File: src/rtl/mem_wb_pipe_pkg.sv
// Shared definitions for the MEM/WB pipeline stage: default widths,
// write-enable encodings, the hard-wired zero register index and the
// stage-action decode used by the stage register.
package mem_wb_pipe_pkg;

    localparam int DEF_RADDR_W   = 5;
    localparam int DEF_RDATA_W   = 32;
    localparam int DEF_CSR_AW    = 12;
    localparam int DEF_CSR_DW    = 32;
    localparam int DEF_STALL_W   = 6;
    localparam int DEF_STALL_IDX = 4;
    localparam int DEF_PC_W      = 32;

    localparam int   ZERO_REG      = 0;
    localparam logic WRITE_ENABLE  = 1'b1;
    localparam logic WRITE_DISABLE = 1'b0;

    typedef enum logic [1:0] {
        STAGE_ADVANCE = 2'd0,
        STAGE_HOLD    = 2'd1,
        STAGE_BUBBLE  = 2'd2,
        STAGE_FLUSH   = 2'd3
    } stage_act_e;

    // Flush beats any stall; a stalled stage holds only when the stage
    // below is also stalled, otherwise it must hand a bubble downstream.
    function automatic stage_act_e stage_action(input logic flush,
                                                input logic stall_here,
                                                input logic stall_next);
        stage_act_e act;
        if (flush) begin
            act = STAGE_FLUSH;
        end else if (stall_here && stall_next) begin
            act = STAGE_HOLD;
        end else if (stall_here) begin
            act = STAGE_BUBBLE;
        end else begin
            act = STAGE_ADVANCE;
        end
        return act;
    endfunction

endpackage

File: src/rtl/mem_wb_pipe_retire_counter.sv
// Retired-instruction counter with a split half-word software write port.
// A software write always wins over the increment in the same cycle, and a
// low-half write never carries into the high half.
module retire_counter
    import mem_wb_pipe_pkg::*;
#(
    parameter int HALF_W = DEF_CSR_DW
) (
    input  logic                  clk_i,
    input  logic                  rst_i,
    input  logic                  incr_i,
    input  logic [1:0]            we_i,
    input  logic [HALF_W-1:0]     wdata_i,
    output logic [2*HALF_W-1:0]   count_o
);

    localparam int CNT_W = 2 * HALF_W;
    localparam logic [CNT_W-1:0] CNT_ONE = {{(CNT_W-1){1'b0}}, 1'b1};

    logic [CNT_W-1:0] count_q;
    logic [CNT_W-1:0] count_d;

    // Next count: half writes replace their half, otherwise count retires.
    always_comb begin
        count_d = count_q;
        if (we_i != 2'b00) begin
            if (we_i[0] == WRITE_ENABLE) begin
                count_d[HALF_W-1:0] = wdata_i;
            end
            if (we_i[1] == WRITE_ENABLE) begin
                count_d[CNT_W-1:HALF_W] = wdata_i;
            end
        end else if (incr_i) begin
            count_d = count_q + CNT_ONE;
        end
    end

    // Counter register, cleared asynchronously.
    always_ff @(posedge clk_i or posedge rst_i) begin
        if (rst_i) begin
            count_q <= '0;
        end else begin
            count_q <= count_d;
        end
    end

    assign count_o = count_q;

endmodule

File: src/rtl/mem_wb_pipe.sv
// MEM/WB pipeline stage register. Captures the instruction leaving MEM,
// suppresses writes to x0, handles flush/bubble/hold, and produces a single
// retire pulse per captured instruction that drives the instret counter.
module mem_wb_pipe
    import mem_wb_pipe_pkg::*;
#(
    parameter int RADDR_W   = DEF_RADDR_W,
    parameter int RDATA_W   = DEF_RDATA_W,
    parameter int CSR_AW    = DEF_CSR_AW,
    parameter int CSR_DW    = DEF_CSR_DW,
    parameter int STALL_W   = DEF_STALL_W,
    parameter int STALL_IDX = DEF_STALL_IDX,
    parameter int PC_W      = DEF_PC_W
) (
    input  logic                  clk_i,
    input  logic                  rst_i,
    input  logic [STALL_W-1:0]    stall_i,
    input  logic                  flush_int_i,
    input  logic                  valid_i,
    input  logic [PC_W-1:0]       pc_i,
    input  logic                  reg_we_i,
    input  logic [RADDR_W-1:0]    reg_waddr_i,
    input  logic [RDATA_W-1:0]    reg_wdata_i,
    input  logic                  csr_we_i,
    input  logic [CSR_AW-1:0]     csr_waddr_i,
    input  logic [CSR_DW-1:0]     csr_wdata_i,
    input  logic [1:0]            instret_we_i,
    input  logic [CSR_DW-1:0]     instret_wdata_i,
    output logic                  valid_o,
    output logic [PC_W-1:0]       pc_o,
    output logic                  reg_we_o,
    output logic [RADDR_W-1:0]    reg_waddr_o,
    output logic [RDATA_W-1:0]    reg_wdata_o,
    output logic                  csr_we_o,
    output logic [CSR_AW-1:0]     csr_waddr_o,
    output logic [CSR_DW-1:0]     csr_wdata_o,
    output logic                  instret_incr_o,
    output logic [2*CSR_DW-1:0]   instret_o
);

    localparam logic [RADDR_W-1:0] ZERO_ADDR = RADDR_W'(ZERO_REG);

    stage_act_e stage_act;

    logic                 valid_q,        valid_d;
    logic [PC_W-1:0]      pc_q,           pc_d;
    logic                 reg_we_q,       reg_we_d;
    logic [RADDR_W-1:0]   reg_waddr_q,    reg_waddr_d;
    logic [RDATA_W-1:0]   reg_wdata_q,    reg_wdata_d;
    logic                 csr_we_q,       csr_we_d;
    logic [CSR_AW-1:0]    csr_waddr_q,    csr_waddr_d;
    logic [CSR_DW-1:0]    csr_wdata_q,    csr_wdata_d;
    logic                 instret_incr_q, instret_incr_d;

    // Only the two stall bits around this stage matter; the rest of the
    // vector belongs to other stages.
    logic unused_stall_bits;
    assign unused_stall_bits = ^stall_i;

    // Decide what the stage register does this cycle, then form its next value.
    always_comb begin
        stage_act      = stage_action(flush_int_i, stall_i[STALL_IDX], stall_i[STALL_IDX+1]);
        valid_d        = valid_q;
        pc_d           = pc_q;
        reg_we_d       = reg_we_q;
        reg_waddr_d    = reg_waddr_q;
        reg_wdata_d    = reg_wdata_q;
        csr_we_d       = csr_we_q;
        csr_waddr_d    = csr_waddr_q;
        csr_wdata_d    = csr_wdata_q;
        instret_incr_d = 1'b0;
        case (stage_act)
            STAGE_ADVANCE: begin
                valid_d        = valid_i;
                pc_d           = pc_i;
                reg_we_d       = reg_we_i & valid_i & (reg_waddr_i != ZERO_ADDR);
                reg_waddr_d    = reg_waddr_i;
                reg_wdata_d    = reg_wdata_i;
                csr_we_d       = csr_we_i & valid_i;
                csr_waddr_d    = csr_waddr_i;
                csr_wdata_d    = csr_wdata_i;
                instret_incr_d = valid_i;
            end
            STAGE_HOLD: begin
                instret_incr_d = 1'b0;
            end
            default: begin
                valid_d     = 1'b0;
                pc_d        = '0;
                reg_we_d    = WRITE_DISABLE;
                reg_waddr_d = '0;
                reg_wdata_d = '0;
                csr_we_d    = WRITE_DISABLE;
                csr_waddr_d = '0;
                csr_wdata_d = '0;
            end
        endcase
    end

    // Stage register, cleared asynchronously so a held instruction is lost on reset.
    always_ff @(posedge clk_i or posedge rst_i) begin
        if (rst_i) begin
            valid_q        <= 1'b0;
            pc_q           <= '0;
            reg_we_q       <= WRITE_DISABLE;
            reg_waddr_q    <= '0;
            reg_wdata_q    <= '0;
            csr_we_q       <= WRITE_DISABLE;
            csr_waddr_q    <= '0;
            csr_wdata_q    <= '0;
            instret_incr_q <= 1'b0;
        end else begin
            valid_q        <= valid_d;
            pc_q           <= pc_d;
            reg_we_q       <= reg_we_d;
            reg_waddr_q    <= reg_waddr_d;
            reg_wdata_q    <= reg_wdata_d;
            csr_we_q       <= csr_we_d;
            csr_waddr_q    <= csr_waddr_d;
            csr_wdata_q    <= csr_wdata_d;
            instret_incr_q <= instret_incr_d;
        end
    end

    // The counter advances on the same edge that raises the retire pulse,
    // so instret_o already includes the instruction the pulse announces.
    retire_counter #(
        .HALF_W (CSR_DW)
    ) u_retire_counter (
        .clk_i   (clk_i),
        .rst_i   (rst_i),
        .incr_i  (instret_incr_d),
        .we_i    (instret_we_i),
        .wdata_i (instret_wdata_i),
        .count_o (instret_o)
    );

    assign valid_o        = valid_q;
    assign pc_o           = pc_q;
    assign reg_we_o       = reg_we_q;
    assign reg_waddr_o    = reg_waddr_q;
    assign reg_wdata_o    = reg_wdata_q;
    assign csr_we_o       = csr_we_q;
    assign csr_waddr_o    = csr_waddr_q;
    assign csr_wdata_o    = csr_wdata_q;
    assign instret_incr_o = instret_incr_q;

endmodule

File: config.mk
export PLATFORM = ihp-sg13g2
export DESIGN_NAME = mem_wb_pipe
export DESIGN_NICKNAME = d
export VERILOG_FILES = /design/src/rtl/mem_wb_pipe_pkg.sv /design/src/rtl/mem_wb_pipe_retire_counter.sv /design/src/rtl/mem_wb_pipe.sv
export SDC_FILE = /design/constraint.sdc
export NUM_CORES = 1
export LEC_CHECK = 0
export ABC_AREA = 1
export BUFFER_PORTS_ARGS = -buffer_cell sg13g2_buf_2
export CAP_MARGIN = 25
export CORE_ASPECT_RATIO = 0.7
export CORE_MARGIN = 22
export CORE_UTILIZATION = 46
export CTS_CLUSTER_SIZE = 7
export DETAILED_ROUTE_END_ITERATION = 7
export GPL_TIMING_DRIVEN = 0
export PLACE_DENSITY = 0.75
export SLEW_MARGIN = 20
export SYNTH_ARGS = -nofsm -noshare
export SYNTH_HDL_FRONTEND = slang
export SYNTH_HIERARCHICAL = 1
export SYNTH_SLANG_ARGS = --single-unit
File: constraint.sdc
create_clock -name clk_i -period 2.6 [get_ports clk_i]
set_clock_uncertainty 0.2 [all_clocks]
set_input_delay 0.39 -clock clk_i [delete_from_list [all_inputs] [get_ports clk_i]]
set_output_delay 0.39 -clock clk_i [all_outputs]
set_load 0.1 [all_outputs]
# [Yosys cells after proc, flatten, opt, wreduce, memory -nomap -nowiden]
# Index checks and enable logic that the tools add are counted.
[word_totals] inputBits=159 word_cells=41 ff_bits=181
[op_classes] addsub=1 n_eq_ne=3 reduce_logical=7 bitwise=3 n_mux=16
[ops] op="$pmux 32 s2" count=3
[ops] op="$mux 64" count=2
[ops] op="$add 64x1->64 const B" count=1
[ops] op="$mux 32" count=2
[ops] op="$pmux 12 s2" count=1
[ops] op="$pmux 5 s2" count=1
[ops] op="$mux 2" count=3
[ops] op="$pmux 1 s2" count=3
[ops] op="$reduce_bool 5->1" count=1
[ops] op="$ne 2x2->1 const B" count=2
[ops] op="$reduce_and 2->1" count=2
[ops] op="$reduce_bool 2->1" count=2
[ops] op="$and 1x1->1" count=3
[ops] op="$eq 2x1->1 const B" count=1
[ops] op="$logic_not 2->1" count=1
[ops] op="$logic_and 1x1->1" count=1
[ops] op="$mux 1" count=1

# [Longest topological paths before layout]
# Gate-level depths: netlist of the first run.
[depth] ltp_word=7 depth_mapped=20 mapped_depth_nobuf=20

# [Hierarchy]
# The synthesis of the first run kept the hierarchy.
[by_module_without_submodules] mod="mem_wb_pipe" area_each_um2=8694.6 cells_each=499 instances=1
[by_module_without_submodules] mod="retire_counter" area_each_um2=7375.2 cells_each=572 instances=1

# [Worst setup path after synthesis of the first run]
# No wires, ideal clock.
[synth_timing] path_type="reg-to-reg" from="register u_retire_counter.count_q[1], in the netlist u_retire_counter/count_o[1]" to="register u_retire_counter.count_q[52], in the netlist u_retire_counter/count_o[52]" arrival_ns=2.936 slack_ns=-0.660 required_time_ns=2.276 stages_incl_launch_ff=19 n_path_buf=0 path_cell_list="dfrbpq_1 nand2_2 nor3_2 nand4_1 nor3_2 nand4_1 nor3_2 nand4_1 nor3_2 nand4_1 nor3_2 nand4_1 nor3_2 nand3_1 nor3_2 nand2_1 nand2_1 nand3_1 a21oi_2"
[synth_via] elab_chain_cells=3
[synth_rtl] element="from (decl)" line_no="mem_wb_pipe_retire_counter.sv:20" source="logic [CNT_W-1:0] count_q;"
[synth_rtl] element="from (signal assigned)" line_no="mem_wb_pipe_retire_counter.sv:43" source="count_q <= count_d;"
[synth_rtl] element="$add 64x1->64" line_no="mem_wb_pipe_retire_counter.sv:34" source="count_d = count_q + CNT_ONE;"
[synth_rtl] element="$mux 64" line_no="mem_wb_pipe_retire_counter.sv:33" source="end else if (incr_i) begin"
[synth_rtl] element="$mux 64" line_no="mem_wb_pipe_retire_counter.sv:26" source="if (we_i != 2'b00) begin"
# Every way passes these cells. The select of a mux whose other input is x is not followed.
# A chain may end at the register's enable or synchronous reset.

# [Worst setup path in the final report of the first run]
[layout_timing] from="register u_retire_counter.count_q[3], in the netlist u_retire_counter/count_o[3]" to="register u_retire_counter.count_q[52], in the netlist u_retire_counter/count_o[52]"
# Same word-level chain as after synthesis.

==> results of run 1 <==
worst max path at each step:
stage / start / cells after the start / end
6_report: u_retire_counter/count_o[3] / 26 / u_retire_counter/count_o[52]
5_1_grt: u_retire_counter/count_o[1] / 26 / u_retire_counter/count_o[52]
4_1_cts: u_retire_counter/count_o[0] / 35 / u_retire_counter/count_o[18]
3_5_place_dp: u_retire_counter/count_o[1] / 18 / u_retire_counter/count_o[52]
3_3_place_gp: u_retire_counter/count_o[1] / 18 / u_retire_counter/count_o[52]
2_1_floorplan: u_retire_counter/count_o[1] / 18 / u_retire_counter/count_o[52]
sequential cells by signal, summed over array words and instances, names as in the netlist:
name / count
csr_waddr_o: 12
reg_wdata_o: 32
u_retire_counter/count_o: 64
valid_o: 1
csr_we_o: 1
instret_incr_o: 1
csr_wdata_o: 32
pc_o: 32
reg_waddr_o: 5
reg_we_o: 1
logic make-up after synthesis:
family	count (synthesis)	share of synthesized area, %
XOR/XNOR	7	0.632
buffers and inverters	270	10.9
flip-flops	181	55.2
AO/OA/AOI/OAI	259	15.3
AND/OR/NAND/NOR	354	18.0
power by group:
group / internal, mW / switching [mW]
registers: 3.98 / 0.105
logic: 0.415 / 1.19
clock network: 1.84 / 0.933
total: 6.23 / 2.23
what timing repair did:
item                                    CTS  global route
pin swaps                                31            46
endpoints found under the setup margin   40            54
gates cloned                              0             0
hold buffers                             98             6
endpoints found under the hold margin    98             6
setup buffers                           165            35
gates resized for setup                  42            39
metrics by stage:
stage / hold slack [ns] / total power, mW / setup TNS (ns) / instances
floorplan: 0.298 / 5.13 / -13.68 / 1071
global placement: 0.0744 / 5.51 / -24.03 / 1406
detailed placement: 0.0791 / 5.55 / -27.70 / 1484
CTS: 0.00162 / 8.43 / -15.94 / 1793
global route: 0.00150 / 8.69 / -25.21 / 1758
finish: 0.0181 / 8.47 / -16.92 / 1758
routing by layer:
metal	vias to the layer above	wire, µm
Metal5	-	86
Metal4	14	4100
Metal3	596	22600
Metal2	4903	28500
Metal1	4958	-
final cells by class:
type / count / area (µm²)
buffer: 50 / 546
clock buffer: 49 / 1500
clock inverter: 11 / 59.9
fill: 1575 / 10500
inverter: 220 / 1240
multi-input combinational: 620 / 5620
sequential: 181 / 8870
timing repair buffer: 627 / 6290
worst register-to-register path: stages (launching register included):
cell and delay [ns]:
dfrbpq_2 0.20, inv_1 0.07, nor3_2 0.12, buf_1 0.10, nand4_1 0.09, buf_2 0.11, nor3_2 0.09, nand4_1 0.14
buf_1 0.11, nor3_2 0.09, nand4_1 0.12, buf_2 0.11, nor3_2 0.12, nand4_1 0.12, buf_2 0.12, nor3_2 0.11
buf_8 0.12, buf_8 0.07, nand4_1 0.10, buf_2 0.14, nor3_2 0.11, nand3_1 0.16, nor3_2 0.15, nand2_1 0.07
nand2_1 0.04, nand3_1 0.09, a21oi_2 0.08
placed cells by master, fill, tap and decap left out, types with 17 or more instances in the layout:
master	instances
inv_1	214
buf_8	47
nand3_1	48
nand2_1	187
buf_16	17
o21ai_1	129
a21oi_1	65
buf_1	187
dfrbpq_1	177
a22oi_1	56
buf_2	363
nor2_1	36
dlygate4sd3_1	104
==> metrics.md, run 1 <==
| Metric | Value |
|---|---|
| # DRC | 0 |
| Worst R2R Path Depth | 26 |
| Worst-path clk slew | about 0.030 ns |
| Final #Nets | about 1,900 |
| Hpwl dp | 40,600 µm |
| Final worst path period need | 3.26 ns |
| Cell Area, Placed | just under 20,000 µm² |
| Placer Congestion | between 0.5 and 0.6 |
| RSZ-0062 raised after global routing | yes |
| Pwr/cell area | about 350 nW/µm² |
| Most common cell in the netlist | inv_1 |
| Sink of the worst hold path | pc_o[2] |
| Routing usage on Metal2 | 35.2% |
| CTS root buf | buf_8 |
| Status | finished, violations left |
| Gate Count Post-Synth | roughly 1,100 |
| Net Count, Synth | approximately 1,200 |
| Total Routed Length | between 50,000 and 60,000 µm |
| Syn Std Cell Area | 16,100 µm² |
| Final Hold Violating Endpoints | 0 |
| WS Path Type | register to register |
| Synth top area share | a little under three fifths |
| Reg2reg start | u_retire_counter/count_o[3] |
| Crit-path max FO | 4 |
| Hold depth | 3 |
| Critical path arrival | 3.31 ns |
| Initial antenna violation count | 0 |
| # diodes | 0 |
| Min-delay src | pc_i[2] |
| Die Y | roughly 200 µm |
| Num CTS Buffers | 49 |
| Period utilization | 125% |
| Max-fanout violation count | 1 |
| Synth cell count leaders | inv_1 (218), nand2_1 (197), dfrbpq_1 (181) |
| Yosys reg bits | between 150 and 200 |
| Metal4 Use GR | less than 1% |
| Top post-synthesis cells by area | dfrbpq_1 (55%), nand2_1 (8.9%), inv_1 (7.4%) |
| Metal3 usage | between 10% and 20% |
| Cell mode on critical path | nor3_2 |
| CP top delay family | simple AND/OR/NAND/NOR gates |
| CTS Sinks | ~180 |
| Slowest cell on the critical path | dfrbpq_2 |
| Drt pass-1 iters | 5 |
| CTS tree | done |
| Synth warn | 4 |
| Final Cell Area | 24,100 µm² |
| Core Region | about 35,000 µm² |
| Die width | around 270 µm |
| First-pass GRT wire length | around 80,000 µm |
| DR vias/cell | approximately 6 |
| Iteration-0 DRC Markers | about 820 |
| Clk buf depth | 3 |
| Crit path buffers/inverters | 9 |
| Row cnt | 41 |
| Reg2reg setup slack | -0.66 ns |
| CP required | between 2 and 3 ns |
| Remaining antenna violation count | 0 |
| Distinct cell type count after synthesis | 27 |
| # port buffers | between 300 and 400 |
| Vias in the first global route | 10,200 |
| CP peak stage delay | around 0.20 ns |
| WL/cell | 31.5 µm |
| Largest net degree at the start of global routing | 17 |
| Final Util | between 60% and 70% |
| H-tree levels | 5 |
| Final setup fails | 39 |
| RR Endpoint | u_retire_counter/count_o[52] |
| Pins Over Slew Limit | 0 |
| Via count | 10,500 |
| Share of layout cells above drive strength 1 | between 20% and 30% |
| Gr busiest metal | Metal2 |
| Number of I/O pins | 340 |
| Hold WC Path Type | input port to register |
| Worst slew pin tran | roughly 0.32 ns |
| Worst vdd ir | around 7.4 mV |
| Die ar. | 53,600 µm² |
| Relative max-transition margin | between 80% and 90% |
| P_leak | a little under 900 nW |
| Post-Syn Area per Cell | between 15 and 20 µm² |
| Max Cap Viol | 0 |
| Post-Place Setup Slack | -1.10 ns |
| F_max | just over 0.3 GHz |
| Worst Setup Start Kind | register |
| Tap cells | 0 |
| Register area share after synthesis | around 55% |
| Total GRT Usage | between 10% and 20% |
| Synth Flop Type | dfrbpq_1 |
| Final worst slack | -0.662 ns |
| Clock latency on the worst-skew pair | 0.38 ns |
| Initial Util | 46.5% |
| Layout area overhead | 50.2% |
| Overflow after GRT | 0 |
| Failing checks | max-fanout violations, negative setup slack |
| Crit. End Element | register |
| Area leader, netlist | dfrbpq_1 |
No activity file was read; power rests on OpenSTA's default activity.
==> inputs of run 2 (changes only) <==
--- a/config.mk
+++ b/config.mk
@@ -15,6 +15,7 @@
 export DETAILED_ROUTE_END_ITERATION = 7
 export GPL_TIMING_DRIVEN = 0
 export PLACE_DENSITY = 0.75
+export RECOVER_POWER = 100
 export SLEW_MARGIN = 20
 export SYNTH_ARGS = -nofsm -noshare
 export SYNTH_HDL_FRONTEND = slang
==> constraint.sdc (replaced) <==
create_clock -name clk_i -period 2.6 [get_ports clk_i]
set_clock_uncertainty 0.2 [all_clocks]
set_input_delay 0.39 -clock clk_i [delete_from_list [all_inputs] [get_ports clk_i]]
set_output_delay 0.39 -clock clk_i [all_outputs]
set_load 0.05 [all_outputs]
==> run 2 against run 1 <==
The flow still finishes with violations (max-fanout violations, negative setup slack). Routed wire length up 0.55%. First-iteration DRC count up 11%. Non-clock buffer count down 42. Largest power group unchanged.
==> metrics.md, run 2 (same netlist as run 1, synthesis figures left out) <==
| Metric | Value |
|---|---|
| Status | finished, violations left |
| Failing checks | max-fanout violations, negative setup slack |
| Remaining antenna violation count | 0 (unchanged) |
| Final Hold Violating Endpoints | 0 (unchanged) |
| Worst-path clk slew | 0.03 ns (about the same) |
| Die Y | 200 µm (unchanged) |
| Final Util | 67.2% (-2.6 points) |
| Largest net degree at the start of global routing | 17 (unchanged) |
| Crit. End Element | register |
| Hpwl dp | 40,600 µm (about the same) |
| Total GRT Usage | 13.2% (-0.10 points) |
| RSZ-0062 raised after global routing | yes |
| Via count | 10,400 (-0.80%) |
| Flip-flop count of the largest register after layout | 64 (unchanged) |
| Cell mode on critical path | nor3_2 |
| Setup_tns | -9.66 ns (+7.26 ns) |
| Worst Setup Start Kind | register |
| Worst path cell trace | inv_1, nor3_2, nand4_1, buf_2, nor3_2, nand4_1, nor3_2, nand4_1, buf_2, nor3_2, nand4_1, buf_2, nor3_2, nand4_1, buf_2, buf_4, inv_4, nand2_2, nor3_2, buf_2, nand2b_1, nand3_1, a22oi_1 |
| Storage cell area | 8870 µm² (unchanged) |
| Reg2reg start | u_retire_counter/count_o[3] |
| CTS tree | done |
| Multi-input logic area | 5590 µm² (-0.52%) |
| DRT Metal2 WL | 27,700 µm (-2.6%) |
| Hold WC Path Type | input port to register |
| Slowest cell on the critical path | dfrbpq_2 |
| Clock latency on the worst-skew pair | 0.38 ns (about the same) |
| Initial antenna violation count | 0 (unchanged) |
| Relative max-transition margin | 88.1% (+0.69 points) |
| Critical path arrival | 3.11 ns (-0.20 ns) |
| Metal3 Wirelength | 23,000 µm (+1.6%) |
| First-pass GRT wire length | 79,200 µm (-0.73%) |
| DR vias/cell | 6.05 (+1.6%) |
| Drt pass-1 iters | 5 (unchanged) |
| Initial Util | 46.5% (unchanged) |
| F_max | 0.324 GHz (+5.5%) |
| Reg2reg setup slack | -0.49 ns (+0.17 ns) |
| Total Routed Length | 55,600 µm (+0.55%) |
| Iteration-0 DRC Markers | 910 (+11%) |
| Crit-path max FO | 3 (-1) |
| Num CTS Buffers | 49 (unchanged) |
| # DRC | 0 (unchanged) |
| Final setup fails | 29 (-26%) |
| Placer Congestion | 0.598 (+0.52%) |
| Min-delay src | reg_waddr_i[1] |
| Pwr/cell area | 346 nW/µm² (-1.4%) |
| CP peak stage delay | 0.19 ns (about the same) |
| CTS Sinks | 181 (unchanged) |
| CP top delay family | simple AND/OR/NAND/NOR gates |
| Tap cells | 0 (unchanged) |
| Final worst path period need | 3.09 ns (-0.171 ns) |
| CTS root buf | buf_8 |
| Worst vdd ir | 6.73 mV (-8.6%) |
| Cell Area, Placed | 19,700 µm² (about the same) |
| Layout area overhead | 44.6% |
| Vias in the first global route | 10,100 (-1.4%) |
| Row cnt | 41 (unchanged) |
| Period utilization | 119% (-6.6 points) |
| Die ar. | 53,600 µm² (unchanged) |
| Die width | 267 µm (unchanged) |
| Most common cell after layout, fill and taps aside | buf_1 |
| Metal4 WL | 4710 µm (+15%) |
| # port buffers | 335 (unchanged) |
| Share of layout cells above drive strength 1 | 18.5% (-10 points) |
| Post-Place Setup Slack | -1.21 ns (-0.109 ns) |
| Worst setup path startpoint | u_retire_counter/count_o[3] |
| P_leak | 886 nW (+2.4%) |
| H-tree levels | 5 (unchanged) |
| Core Region | 34,600 µm² (unchanged) |
| Final #Nets | 1,866 (-2.2%) |
| Fillers | 1,701 (+8.0%) |
| Final worst slack | -0.491 ns (+0.171 ns) |
| Crit path buffers/inverters | 8 (-1) |
| WL/cell | 32.4 µm (+3.0%) |
| CP required | 2.62 ns (-0.03 ns) |
| Number of I/O pins | 340 (unchanged) |
| Max Cap Viol | 0 (unchanged) |
| # diodes | 0 (unchanged) |
| Pins Over Slew Limit | 0 (unchanged) |
| Clk buf depth | 3 (unchanged) |
| Worst slew pin tran | 0.299 ns (-0.0174 ns) |
| Final Cell Area | 23,200 µm² (-3.7%) |
| Commonest cells after routing, fill and taps aside | buf_1 (327), inv_1 (220), buf_2 (198) |
| WS Path Type | register to register |
| Max-fanout violation count | 1 (unchanged) |
| Overflow after GRT | 0 (unchanged) |
==> run 2: cell types whose count changed in the layout (fill, tap and decap cells not counted), sizes merged <==
cell	previous run	this run
buf	622	584
dlygate4sd3	104	100
==> run 2: final cells by class <==
type                       instances  area share (%)
buffer                            50            1.71
clock buffer                      49            6.47
clock inverter                    11           0.258
inverter                         220            5.27
multi-input combinational        620            24.1
sequential                       181            38.2
timing repair buffer             585            24.0
==> run 2: final timing paths <==
check / to / cells after the start
worst max-delay path: u_retire_counter/count_o[44] / 23
worst min-delay path: reg_waddr_o[1] / 3
worst max register to register: u_retire_counter/count_o[44] / 23
worst min register to register: reg_wdata_o[5] / 2
max in group asynchronous: pc_o[17] / 6
min in group asynchronous: pc_o[9] / 3
==> run 2: where the power goes <==
part           internal, mW  switching [mW]
registers              3.98           0.101
clock network          1.84           0.934
logic                 0.362           0.816
==> run 2: timing repair <==
action	4_1_cts	5_1_grt
hold endpoints to repair	87	12
hold buffers	87	12
pin swaps	26	30
setup buffers	70	30
gates resized for setup	37	19
setup endpoints to repair	42	46
==> run 2: metal layers <==
metal   track usage [%]  vias to the layer above  part of all wire, %
Metal4             1.70                       12                  8.5
Metal5           0.0637                        -                 0.29
Metal3             19.4                      585                   41
Metal2             33.7                     4913                   50
Metal1                -                     4877                    -
==> run 2: metrics by stage <==
| stage | hold WS [ns] | total power [mW] | cells |
|---|---|---|---|
| floorplan | 0.214 | 4.76 | 1071 |
| global placement | 0.0754 | 5.14 | 1406 |
| detailed placement | 0.0802 | 5.19 | 1485 |
| CTS | 0.000148 | 8.03 | 1701 |
| global route | 0.00280 | 8.25 | 1716 |
| finish | 0.0132 | 8.03 | 1716 |
==> run 2: tightest hold or removal path, stage by stage <==
cell,delay (ns)
buf_2,0.06
inv_1,0.03
o21ai_1,0.05
==> inputs of run 3 (changes only) <==
--- a/config.mk
+++ b/config.mk
@@ -8,13 +8,14 @@
 export ABC_AREA = 1
 export BUFFER_PORTS_ARGS = -buffer_cell sg13g2_buf_2
 export CAP_MARGIN = 25
-export CORE_ASPECT_RATIO = 0.7
+export CELL_PAD_IN_SITES_DETAIL_PLACEMENT = 1
+export CELL_PAD_IN_SITES_GLOBAL_PLACEMENT = 2
 export CORE_MARGIN = 22
-export CORE_UTILIZATION = 46
+export CORE_UTILIZATION = 28
 export CTS_CLUSTER_SIZE = 7
 export DETAILED_ROUTE_END_ITERATION = 7
 export GPL_TIMING_DRIVEN = 0
-export PLACE_DENSITY = 0.75
+export PLACE_DENSITY = 0.74
 export RECOVER_POWER = 100
 export SLEW_MARGIN = 20
 export SYNTH_ARGS = -nofsm -noshare
==> run 3 against run 2 <==
The flow still finishes with violations (max-fanout violations, negative setup slack). Largest cell class unchanged. Clock-buffer cell count unchanged. Largest power group unchanged. Hold slack better by 0.021 ns. Power up 0.54%. Combinational power about the same. Sequential power about the same. Routed wire length is 8.6% higher. Critical path type unchanged. Register-to-register slack got worse by 0.21 ns. Final cell count up 3.7%. Non-clock buffer count is 63 higher. Global-route usage shrank 3.6 points. Utilization down 25 points.
==> metrics.md, run 3 (same netlist as run 1, synthesis figures left out) <==
| Metric | Value |
|---|---|
| RSZ-0062 raised after global routing | yes |
| Worst slew pin tran | 0.327 ns (+0.0278 ns) |
| WL/cell | 33.9 µm (+4.8%) |
| # diodes | 0 (unchanged) |
| P_leak | 2040 nW (+130%) |
| Worst-path clk slew | 0.03 ns (about the same) |
| H-tree levels | 5 (unchanged) |
| CP peak stage delay | 0.20 ns (about the same) |
| Final setup fails | 42 (+45%) |
| First-pass GRT wire length | 85,700 µm (+8.2%) |
| Metal4 Use GR | 0.508% (-1.2 points) |
| CTS root buf | buf_8 |
| Core Region | 56,900 µm² (+65%) |
| Crit. End Element | register |
| Storage cell area | 8870 µm² (about the same) |
| Commonest cells after routing, fill and taps aside | buf_1 (364), inv_1 (215), buf_2 (204) |
| Vias in the first global route | 10,600 (+5.2%) |
| Cell Area, Placed | 19,700 µm² (about the same) |
| # DRC | 0 (unchanged) |
| F_max | 0.303 GHz (-6.4%) |
| Post-Place Setup Slack | -1.33 ns (-0.116 ns) |
| Gr busiest metal | Metal2 |
| # port buffers | 335 (unchanged) |
| Row cnt | 63 (+54%) |
| Die width | 284 µm (+6.0%) |
| DR vias/cell | 5.63 (-7.0%) |
| Total GRT Usage | 9.65% (-3.6 points) |
| Die ar. | 80,400 µm² (+50%) |
| Pins Over Slew Limit | 0 (unchanged) |
| Multi-input logic area | 5620 µm² (+0.58%) |
| Remaining antenna violation count | 0 (unchanged) |
| Max Cap Viol | 0 (unchanged) |
| Relative max-transition margin | 87.0% (-1.1 points) |
| Final Util | 42.1% (-25 points) |
| Max-fanout violation count | 1 (unchanged) |
| Total Routed Length | 60,400 µm (+8.6%) |
| Flip-flop count of the largest register after layout | 64 (unchanged) |
| Worst Setup Start Kind | register |
| Final worst path period need | 3.30 ns (+0.213 ns) |
| Routing usage on Metal2 | 22.9% (-11 points) |
| Period utilization | 127% (+8.2 points) |
| Crit-path max FO | 3 (unchanged) |
| Pwr/cell area | 337 nW/µm² (-2.6%) |
| Metal3 usage | 16.0% (-3.4 points) |
| Number of I/O pins | 340 (unchanged) |
| Slowest cell on the critical path | nand4_1 |
| CTS tree | done |
| Final Cell Area | 24,000 µm² (+3.2%) |
| Inst Count DP | 1,486 (+0.067%) |
| Tap cells | 0 (unchanged) |
| CP required | 2.64 ns (+0.02 ns) |
| Non-Filler Instances | 1,779 (+3.7%) |
| Placer Congestion | 0.618 (+3.3%) |
| Layout area overhead | 49.2% |
| Die Y | 284 µm (+42%) |
| Final Hold Violating Endpoints | 0 (unchanged) |
| Share of layout cells above drive strength 1 | 19.2% (+0.75 points) |
| Iteration-0 DRC Markers | 456 (-50%) |
| Drt pass-1 iters | 4 (-1) |
| Hpwl dp | 46,000 µm (+13%) |
| Clock latency on the worst-skew pair | 0.38 ns (about the same) |
| Overflow after GRT | 0 (unchanged) |
| Hold slack | 0.0338 ns (+0.0206 ns) |
| CTS Sinks | 181 (unchanged) |
| Failing checks | max-fanout violations, negative setup slack |
| Final worst slack | -0.704 ns (-0.213 ns) |
| Status | finished, violations left |
| Hold WC Path Type | input port to register |
| Most common cell after layout, fill and taps aside | buf_1 |
| Largest net degree at the start of global routing | 17 (unchanged) |
| Final #Nets | 1,929 (+3.4%) |
| Initial Util | 28.2% (-18 points) |
| WS Path Type | register to register |
| Cell mode on critical path | buf_1 |
| Via count | 10,000 (-3.6%) |
| Setup_tns | -17.47 ns (-7.81 ns) |
| Clk buf depth | 3 (unchanged) |
| Worst vdd ir | 6.17 mV (-8.4%) |
| Final Total Pwr | 8.08 mW (+0.54%) |
| Num CTS Buffers | 49 (unchanged) |
| Critical path arrival | 3.35 ns (+0.24 ns) |
| Initial antenna violation count | 0 (unchanged) |
| Fillers | 4,141 (+140%) |
run 3: cell types whose count changed in the layout (fill, tap and decap cells not counted), sizes merged:
cell / delta
buf: +49
dlygate4sd3: +14
run 3: what timing repair did:
| item | 4_1_cts | 5_1_grt |
|---|---|---|
| setup buffers | 107 | 57 |
| gates cloned | 0 | 0 |
| hold buffers | 114 | 0 |
| resized for setup | 32 | 51 |
| hold endpoints to repair | 114 | 0 |
| setup endpoints to repair | 41 | 51 |
| pin swaps | 24 | 47 |
run 3: path summary, 6_finish.rpt:
check / slack [ns] / cells past startpoint / from / to
setup / recovery: -0.70 / 34 / u_retire_counter/count_o[1] / u_retire_counter/count_o[18]
hold / removal: 0.03 / 3 / reg_waddr_i[4] / reg_waddr_o[4]
setup reg to reg: -0.70 / 34 / u_retire_counter/count_o[1] / u_retire_counter/count_o[18]
hold reg to reg: 0.09 / 2 / pc_o[31] / pc_o[31]
max in group asynchronous: 1.25 / 6 / rst_i / csr_wdata_o[4]
min in group asynchronous: 0.18 / 3 / rst_i / valid_o
run 3: cell type report:
class	instances	area share [%]
clock inverter	11	0.250
clock buffer	49	6.27
inverter	220	5.16
sequential	181	37.0
multi-input combinational	620	23.4
buffer	50	1.67
timing repair buffer	648	26.2
run 3: worst max-delay path: cells and delay by family (launching register included):
kind            cells  cell delay [ns]
compound gates      1             0.10
flops               1             0.19
simple gates       10             1.03
buf+inv            23             1.65
run 3: power by group:
| group | internal (mW) | switching [mW] |
|---|---|---|
| Clock | 1.84 | 0.955 |
| Sequential | 3.98 | 0.108 |
| Combinational | 0.377 | 0.814 |
| Total | 6.20 | 1.88 |
run 3: per-layer routing:
| metal | vias to the layer above | wire length (µm) |
|---|---|---|
| Metal5 | - | 0 |
| Metal2 | 4830 | 30700 |
| Metal4 | 0 | 1700 |
| Metal1 | 4993 | - |
| Metal3 | 192 | 28000 |
